### config.mk
export PLATFORM = ihp-sg13g2
export DESIGN_NAME = fetch_unit
export DESIGN_NICKNAME = d
export VERILOG_FILES = /design/src/rtl/riscv_pkg.sv /design/src/rtl/fetch_unit.sv
export SDC_FILE = /design/constraint.sdc
export NUM_CORES = 1
export LEC_CHECK = 0
export BUFFER_PORTS_ARGS = -buffer_cell sg13g2_buf_4
export CORE_ASPECT_RATIO = 0.6
export CORE_MARGIN = 20
export CORE_UTILIZATION = 40
export DETAILED_ROUTE_END_ITERATION = 10
export PLACE_DENSITY = 0.72
export SLEW_MARGIN = 30
export SYNTH_ARGS = -nofsm -noshare
export SYNTH_HDL_FRONTEND = slang
export SYNTH_SLANG_ARGS = --single-unit
### constraint.sdc
create_clock -name clk -period 1.54 [get_ports clk]
set_input_delay 0.231 -clock clk [delete_from_list [all_inputs] [get_ports clk]]
set_output_delay 0.231 -clock clk [all_outputs]
set_load 0.05 [all_outputs]
### src/rtl/riscv_pkg.sv
// riscv_pkg: shared widths, defaults and fetch-stage state encoding
package riscv_pkg;
    localparam int ALEN = 32;
    localparam logic [31:0] NOP_DEFAULT = 32'h0000_0013;
    typedef enum logic {RUN, FAULT} fetch_state_t;
endpackage

### src/rtl/fetch_unit.sv
// fetch_unit: owns the PC, drives InstructionMemory and pairs each read with its PC/valid
module fetch_unit
    import riscv_pkg::*;
#(
    parameter logic [ALEN-1:0] RESET_PC  = '0,
    parameter logic [31:0]     NOP_INSTR = NOP_DEFAULT
) (
    input  logic            clk,
    input  logic            rst,
    input  logic            stall,
    input  logic            redirect,
    input  logic [ALEN-1:0] redirect_pc,
    output logic            imem_en,
    output logic [ALEN-1:0] imem_addr,
    input  logic [31:0]     imem_instr,
    output logic [ALEN-1:0] if_pc,
    output logic [31:0]     if_instr,
    output logic            if_valid,
    output logic            fetch_fault,
    output logic [31:0]     fetch_count
);
    logic [ALEN-1:0] pc_q, pc_d, resp_pc_q, resp_pc_d;
    logic            resp_valid_q, resp_valid_d;
    fetch_state_t    state_q, state_d;
    logic [31:0]     fetch_count_q, fetch_count_d;
    logic            run, misaligned;
    always_comb begin
        run           = state_q == RUN;
        misaligned    = redirect & (|redirect_pc[1:0]);
        imem_addr     = redirect ? redirect_pc : pc_q;
        imem_en       = ~rst & run & ~misaligned & (redirect | ~stall);
        if_valid      = ~rst & resp_valid_q;
        if_pc         = resp_pc_q;
        if_instr      = if_valid ? imem_instr : NOP_INSTR;
        fetch_fault   = ~rst & ~run;
        pc_d          = imem_en ? imem_addr + ALEN'(4) : pc_q;
        resp_pc_d     = imem_en ? imem_addr : resp_pc_q;
        // a misaligned target drops the outstanding read and latches the fault
        resp_valid_d  = (run & misaligned) ? 1'b0 : (imem_en | resp_valid_q);
        state_d       = (run & misaligned) ? FAULT : state_q;
        fetch_count_d = fetch_count_q + 32'(if_valid & ~stall);
        fetch_count   = fetch_count_q;
    end
    always_ff @(posedge clk) begin
        if (rst) begin
            pc_q          <= RESET_PC;
            resp_pc_q     <= RESET_PC;
            resp_valid_q  <= 1'b0;
            state_q       <= RUN;
            fetch_count_q <= '0;
        end else begin
            pc_q          <= pc_d;
            resp_pc_q     <= resp_pc_d;
            resp_valid_q  <= resp_valid_d;
            state_q       <= state_d;
            fetch_count_q <= fetch_count_d;
        end
    end
endmodule

==> results of run 1 <==
[what timing repair did]
action                                  4_1_cts  5_1_grt
endpoints found under the setup margin        0       28
gates resized for setup                       0        2
setup buffers                                 0        1
[routing by layer]
layer   track usage, %  part of all wire, %  up-vias
Metal1               -                    -     2961
Metal2            19.5                   49     2349
Metal3            15.3                   49       86
Metal4          0.0111                  1.5        0
Metal5               0                    0        -
[cells in the mapped netlist (13+ instances only)]
master / instances
nor3_1: 38
and2_1: 39
xnor2_1: 19
buf_1: 43
mux2_1: 37
nand3_1: 46
xor2_1: 15
a21oi_1: 22
nand2b_1: 13
inv_1: 16
o21ai_1: 27
dfrbpq_1: 96
nor2_1: 110
nand2_1: 53
nand4_1: 16
[power breakdown]
part | switching [mW] | internal (mW)
registers | 0.0500 | 3.53
clock network | 0.756 | 1.55
logic | 0.647 | 0.460
[placed cells by master (no fill, tap or decap), types with 10 or more instances in the layout]
master	count
a21oi_1	22
and2_1	39
buf_1	90
buf_16	16
buf_2	14
buf_4	200
buf_8	10
dfrbpq_1	96
inv_1	14
mux2_1	19
mux2_2	18
nand2_1	53
nand2b_1	13
nand3_1	46
nand3b_1	12
nand4_1	16
nor2_1	110
nor3_1	38
o21ai_1	27
tiehi	96
xnor2_1	19
xor2_1	15
[worst min-delay path by stage]
stage                     startpoint             end  slack (ns)
final                          stall  fetch_count[0]        0.23
after global routing           stall  fetch_count[0]        0.22
after CTS                      stall  fetch_count[0]        0.21
after detailed placement    pc_q[16]        pc_q[16]        0.29
after global placement      pc_q[16]        pc_q[16]        0.28
after floorplan             pc_q[10]        pc_q[10]        0.27
[stage by stage]
stage / area [um^2] / power [mW] / util [%] / setup slack [ns] / setup TNS [ns]
finish: 15200 / 7.00 / 60.7 / 0.123 / 0
global route: 15200 / 7.24 / 60.7 / 0.00558 / 0
CTS: 15200 / 7.07 / 60.6 / 0.0105 / 0
detailed placement: 14400 / 4.72 / 57.6 / -0.0353 / -0.114
global placement: 14400 / 4.71 / 57.6 / 0.0241 / 0
floorplan: 11000 / 4.24 / - / -0.0263 / -0.187
[final cells by class]
class	instances	area share, %
clock buffers	17	4.94
multi-input cells	498	33.2
inverters	16	0.598
tie cells	96	4.59
flip-flops and latches	96	31.0
repair buffers	313	25.7
[tightest hold or removal path: stages]
cell and delay (ns):
buf_4 0.08, nor2b_1 0.07, xnor2_1 0.08, nor2_1 0.03
[registers in the layout, summed over array words and instances (netlist names)]
signal and flops:
fetch_count 32, if_pc 30, state_q 1, resp_valid_q 1, pc_q 32
[cells by family after synthesis]
kind of cell | count (synthesis) | share of synthesized area, %
muxes | 37 | 6.52
AOI/OAI and AO/OA | 56 | 5.18
other | 1 | 0.0705
xor gates and xnor gates | 34 | 4.80
DFF | 96 | 45.7
and+or+nand+nor | 371 | 32.2
buffers and inverters | 73 | 5.52
==> run_results.csv, run 1 <==
group,metric,value,unit
sta,slew_headroom,89.8,%
cells_and_area,multiInputGateArea,5040,um^2
clock_network,ctsRootBufferMaster,"buf_8",
detailed_routing,routed_via_density,5.21,
detailed_routing,wl_metal3,12.8,mm
setup_path,crit_arrival,1.19,ns
global_route,overflow,0,
clock_network,cts_tree,"built",
power,ir_drop,0.00938,V
sta,setup_viol,0,
synth,synthFlopType,"dfrbpq_1",
detailed_routing,drtAntennaViolNets,0,
floorplan,rows,32,
placement,placed_cells,1018,
clock_network,htreeDepth,4,
cells_and_area,stdcell_count,1036,
floorplan,n_tap_cell,0,
sta,timing.hold.ws,0.228,ns
global_route,grt_first_pass_wirelength,39.8,mm
setup_path,r2r_setup_slack,0.17,ns
job,max-cap-violations,0,
sta,timing.final.crit_period,1.42,ns
sta,tightestPinTransition,0.257,ns
clock_network,cts.sinks,96,
setup_path,max_stage_delay,0.17,ns
setup_path,critPathKind,"primary input to output port",
setup_path,worstPathCellList,"buf_4, buf_2, buf_1, nand2b_1, and3_1, nand2_1, inv_1, buf_4",
detailed_routing,routed_wl,25.9,mm
synth,netlist.area_leader.share,45.7,%
setup_path,path_delay_family,"buffers and inverters",
cells_and_area,drive_above_1_share,25.9,%
power,leakage,728,nW
sta,min_period_over_period,92.0,%
synth,netlist_instances,668,
power,powerDensity,461,nW/um^2
outcome,status,"complete, but fails checks",
synth,ys_seq_area_share,45.7,%
setup_path,worstPathRequired,1.31,ns
sta,rsz0062_at_grt,"no",
synth,yosys_register_bits,96,
detailed_routing,metal4_length,396,um
cells_and_area,ff_latch_area,4700,um^2
sta,drv_fanout,1,
setup_path,path_buf_inv,5,
synth,ys_types,33,
setup_path,start_kind,"primary input",
setup_path,worstSetupEndpoint,"imem_en",
setup_path,r2r_start,"fetch_count[18]",
global_route,antenna_found_initial,0,
clock_network,clk_pin_slew,0.03,ns
setup_path,critPathMostFrequentCell,"buf_4",
synth,post-synth-top-area-cell,"dfrbpq_1",
sta,hold_viol_final,0,
floorplan,die_area,40600,um^2
setup_path,rr_endpoint,"fetch_count[31]",
clock_network,clk_path_buf_depth,2,
sta,skew,0.00785,ns
detailed_routing,wl_per_cell,25.0,um
clock_network,holdBufCountCts,0,
synth,synth.area.top_cells,"dfrbpq_1, nor2_1, mux2_1, nand3_1, nand2_1",
floorplan,initial_core_util,41.1,%
global_route,grt_pass1_vias,5759,
detailed_routing,drc,0,
cells_and_area,antenna_cells,0,
setup_path,path_depth,8,
floorplan,die_h,164,um
detailed_routing,vias,5396,
clock_network,cts_buffers,17,
synth,netlist_area,10300,um^2
cells_and_area,fillers,1320,
placement,gp_congestion,0.602,
global_route,gr-usage-all-layers,8.57,%
detailed_routing,wl_metal2,12.7,mm
hold_path,min_path_cells,4,
detailed_routing,first_pass_iters,4,
floorplan,die_x,247,um
floorplan,core,25000,um^2
cells_and_area,num-nets-final,1106,
synth,synth.avg_cell_area,15.4,um^2
cells_and_area,syn_to_final_growth,47.5,%
sta,fmax,0.706,GHz
placement,dpl.hpwl,22.2,mm
synth,yosysWarnings,1,
placement,numPortBuffers,198,
setup_path,cp_slowest_cell,"buf_4",
setup_path,worstPathMaxFanout,8,
floorplan,io_pins,199,
global_route,grt_max_degree,17,
detailed_routing,drt_iter0_markers,201,
outcome,violations,"fanout limit",
sta,slew_violations,0,
setup_path,rr_worst_depth,6,
setup_path,end_kind,"output port",
setup_path,crit_start,"redirect",
hold_path,hold_class,"primary input to flop",
clock_network,clk_latency,0.30,ns
Note: power is estimated with default switching activity, not from simulation.
==> run 2, diff against run 1 <==
Settings changed: ABC_AREA set to 1, PLACE_DENSITY 0.72 to 0.74.
==> run_results.csv, run 2 <==
group,metric,value,unit
power,ir_drop,0.0226,V
floorplan,io_pins,199,
outcome,status,"complete, but fails checks",
synth,synth.area.top_cells,"dfrbpq_1, o21ai_1, a21oi_1, nand2b_1, nor2_1",
setup_path,worstPathMaxFanout,3,
power,clock_power_share,31.9,%
cells_and_area,fillers,1086,
global_route,antenna_found_initial,0,
sta,setup_ws,-0.946,ns
cells_and_area,stdcell_count,1135,
power,powerDensity,456,nW/um^2
job,max-cap-violations,0,
synth,netlist.area_leader.share,50.2,%
global_route,grt_first_pass_wirelength,43.9,mm
power,comb_power_share,17.7,%
cells_and_area,syn_to_final_growth,68.7,%
sta,slew_violations,0,
clock_network,clk_pin_slew,0.03,ns
setup_path,rr_worst_depth,22,
detailed_routing,metal4_length,926,um
setup_path,crit_start,"resp_valid_q",
detailed_routing,first_pass_iters,4,
synth,ys_types,29,
sta,fin_tns_setup,-20.32,ns
detailed_routing,drtAntennaViolNets,0,
synth,netlist_instances,628,
setup_path,start_kind,"flop",
clock_network,cts_tree,"built",
sta,skew,0.00628,ns
synth,netlist_area,9370,um^2
sta,setup_viol,38,
sta,fmax,0.402,GHz
setup_path,rr_endpoint,"fetch_count[30]",
setup_path,critPathKind,"flop to flop",
cells_and_area,antenna_cells,0,
setup_path,crit_arrival,2.66,ns
power,leakage,545,nW
cells_and_area,num-nets-final,1205,
cells_and_area,drive_above_1_share,30.8,%
cells_and_area,final_cell_mix,"buf_4, buf_1, tiehi, dfrbpq_1, o21ai_1",
sta,timing.final.crit_period,2.49,ns
cells_and_area,final_common_cell,"buf_4",
power,switching_share,21.4,%
detailed_routing,routed_wl,27.8,mm
sta,hold_viol_final,0,
synth,ys_seq_area_share,50.2,%
cells_and_area,ff_latch_area,4710,um^2
synth,yosys_register_bits,96,
power,p_seq_share,50.4,%
floorplan,n_tap_cell,0,
outcome,violations,"fanout limit, setup timing",
detailed_routing,wl_metal3,13.3,mm
sta,tightestPinTransition,0.234,ns
floorplan,initial_core_util,41.9,%
placement,placed_cells,1069,
placement,numPortBuffers,198,
floorplan,die_area,37700,um^2
power,p_int,5.66,mW
synth,yosysWarnings,1,
sta,rsz0062_at_grt,"yes",
clock_network,clk_path_buf_depth,2,
hold_path,hold_class,"primary input to flop",
clock_network,ctsRootBufferMaster,"buf_8",
setup_path,r2r_setup_slack,-0.95,ns
clock_network,clk_latency,0.29,ns
global_route,grt_max_degree,17,
cells_and_area,multiInputGateArea,4190,um^2
synth,muxShareOfSynthArea,0.387,%
synth,synth_common_cells,"dfrbpq_1, o21ai_1, a21oi_1",
clock_network,htreeDepth,4,
global_route,overflow,0,
floorplan,rows,30,
global_route,grt_pass1_vias,6361,
placement,gp_congestion,0.529,
detailed_routing,routed_via_density,4.97,
synth,synthFlopType,"dfrbpq_1",
sta,min_period_over_period,161,%
detailed_routing,vias,5644,
synth,synth_comb_area_leader,"simple AND/OR/NAND/NOR gates",
setup_path,end_kind,"flop",
clock_network,cts_buffers,17,
detailed_routing,drc,0,
floorplan,die_x,238,um
detailed_routing,wl_per_cell,24.5,um
synth,synth-compound-area-share,13.9,%
power,switching_power,1.54,mW
setup_path,worstPathRequired,1.71,ns
detailed_routing,wl_metal2,13.6,mm
synth,yosys.area_share.simple,25.2,%
synth,synthMostInstantiatedCell,"dfrbpq_1",
placement,dpl.hpwl,20.8,mm
global_route,gr-usage-all-layers,10.0,%
floorplan,die_h,159,um
setup_path,worstSetupEndpoint,"fetch_count[30]",
synth,synth.avg_cell_area,14.9,um^2
clock_network,holdBufCountCts,0,
synth,post-synth-top-area-cell,"dfrbpq_1",
setup_path,r2r_start,"resp_valid_q",
sta,slew_headroom,90.7,%
synth,synth_xor_xnor_area_share,2.79,%
floorplan,core,22400,um^2
sta,drv_fanout,1,
detailed_routing,drt_iter0_markers,205,
clock_network,cts.sinks,96,
run 2: metal layers:
metal,track usage (%),vias to the layer above,share of wire [%]
Metal5,0,-,0
Metal4,1.12,0,3.3
Metal3,17.0,117,48
Metal2,22.6,2501,49
Metal1,-,3026,-
run 2: logic make-up (layout without fill, tap and decap cells):
| family | Yosys count | count (layout) |
|---|---|---|
| AND/OR/NAND/NOR | 265 | 265 |
| AO/OA/AOI/OAI | 143 | 143 |
| buffers and inverters | 103 | 515 |
| flip-flops | 96 | 96 |
| XOR/XNOR | 18 | 18 |
| multiplexers | 2 | 2 |
| other | 1 | 96 |
run 2: layout make-up:
cell class | instances | area share [%]
Clock buffer | 17 | 4.74
Inverter | 66 | 2.50
Multi-Input combinational cell | 428 | 26.6
Sequential cell | 96 | 29.8
Tie cell | 96 | 4.41
Timing Repair Buffer | 432 | 32.0
run 2: how the worst min path moves through the flow:
stage                    start         to  slack, ns  cells past startpoint
3_3_place_gp         if_pc[28]  if_pc[28]       0.29                      2
6_report       redirect_pc[18]  if_pc[18]       0.27                      5
2_1_floorplan          pc_q[2]    pc_q[2]       0.28                      2
4_1_cts        redirect_pc[17]  if_pc[17]       0.24                      5
3_5_place_dp         if_pc[29]  if_pc[29]       0.29                      2
5_1_grt        redirect_pc[17]  if_pc[17]       0.27                      5
run 2: per-stage QoR:
stage / cell area (um^2) / setup WS, ns / hold slack (ns) / total power, mW / util, %
2_1_floorplan: 10200 / -1.26 / 0.282 / 4.33 / -
3_3_place_gp: 14200 / -0.816 / 0.295 / 4.84 / 63.3
3_5_place_dp: 14200 / -0.907 / 0.295 / 4.86 / 63.3
4_1_cts: 16100 / -0.735 / 0.243 / 7.22 / 71.8
5_1_grt: 15800 / -1.23 / 0.270 / 7.44 / 70.6
6_report: 15800 / -0.946 / 0.266 / 7.21 / 70.6
run 2: repair_timing:
item                       4_1_cts  5_1_grt
setup endpoints to repair      111       74
setup buffers                  127       35
pin swaps                       17       30
gates resized for setup         57       54
run 2: worst max-delay path, stage by stage, from the launching register on:
cell and delay [ns]:
dfrbpq_1 0.18, inv_2 0.03, nor2_2 0.07, nand3_1 0.13
nor2b_2 0.10, nand2_2 0.08, nor2b_2 0.08, nand2_2 0.09
nor2b_2 0.08, nand2_2 0.09, nor2_2 0.07, nand3_1 0.07
nor2b_1 0.07, nand4_1 0.16, nor4_2 0.18, nand3_1 0.19
nor3_2 0.14, nand2b_1 0.10, nor3_2 0.11, nand2_2 0.10
buf_4 0.10, o21ai_1 0.08, a21oi_1 0.07
run 2: power by group through the flow:
stage | clock network, mW | logic, mW | registers [mW]
floorplan | 0 | 0.570 | 3.76
global placement | 0 | 1.19 | 3.65
detailed placement | 0 | 1.20 | 3.66
CTS | 2.34 | 1.25 | 3.63
global route | 2.43 | 1.37 | 3.64
finish | 2.30 | 1.28 | 3.63
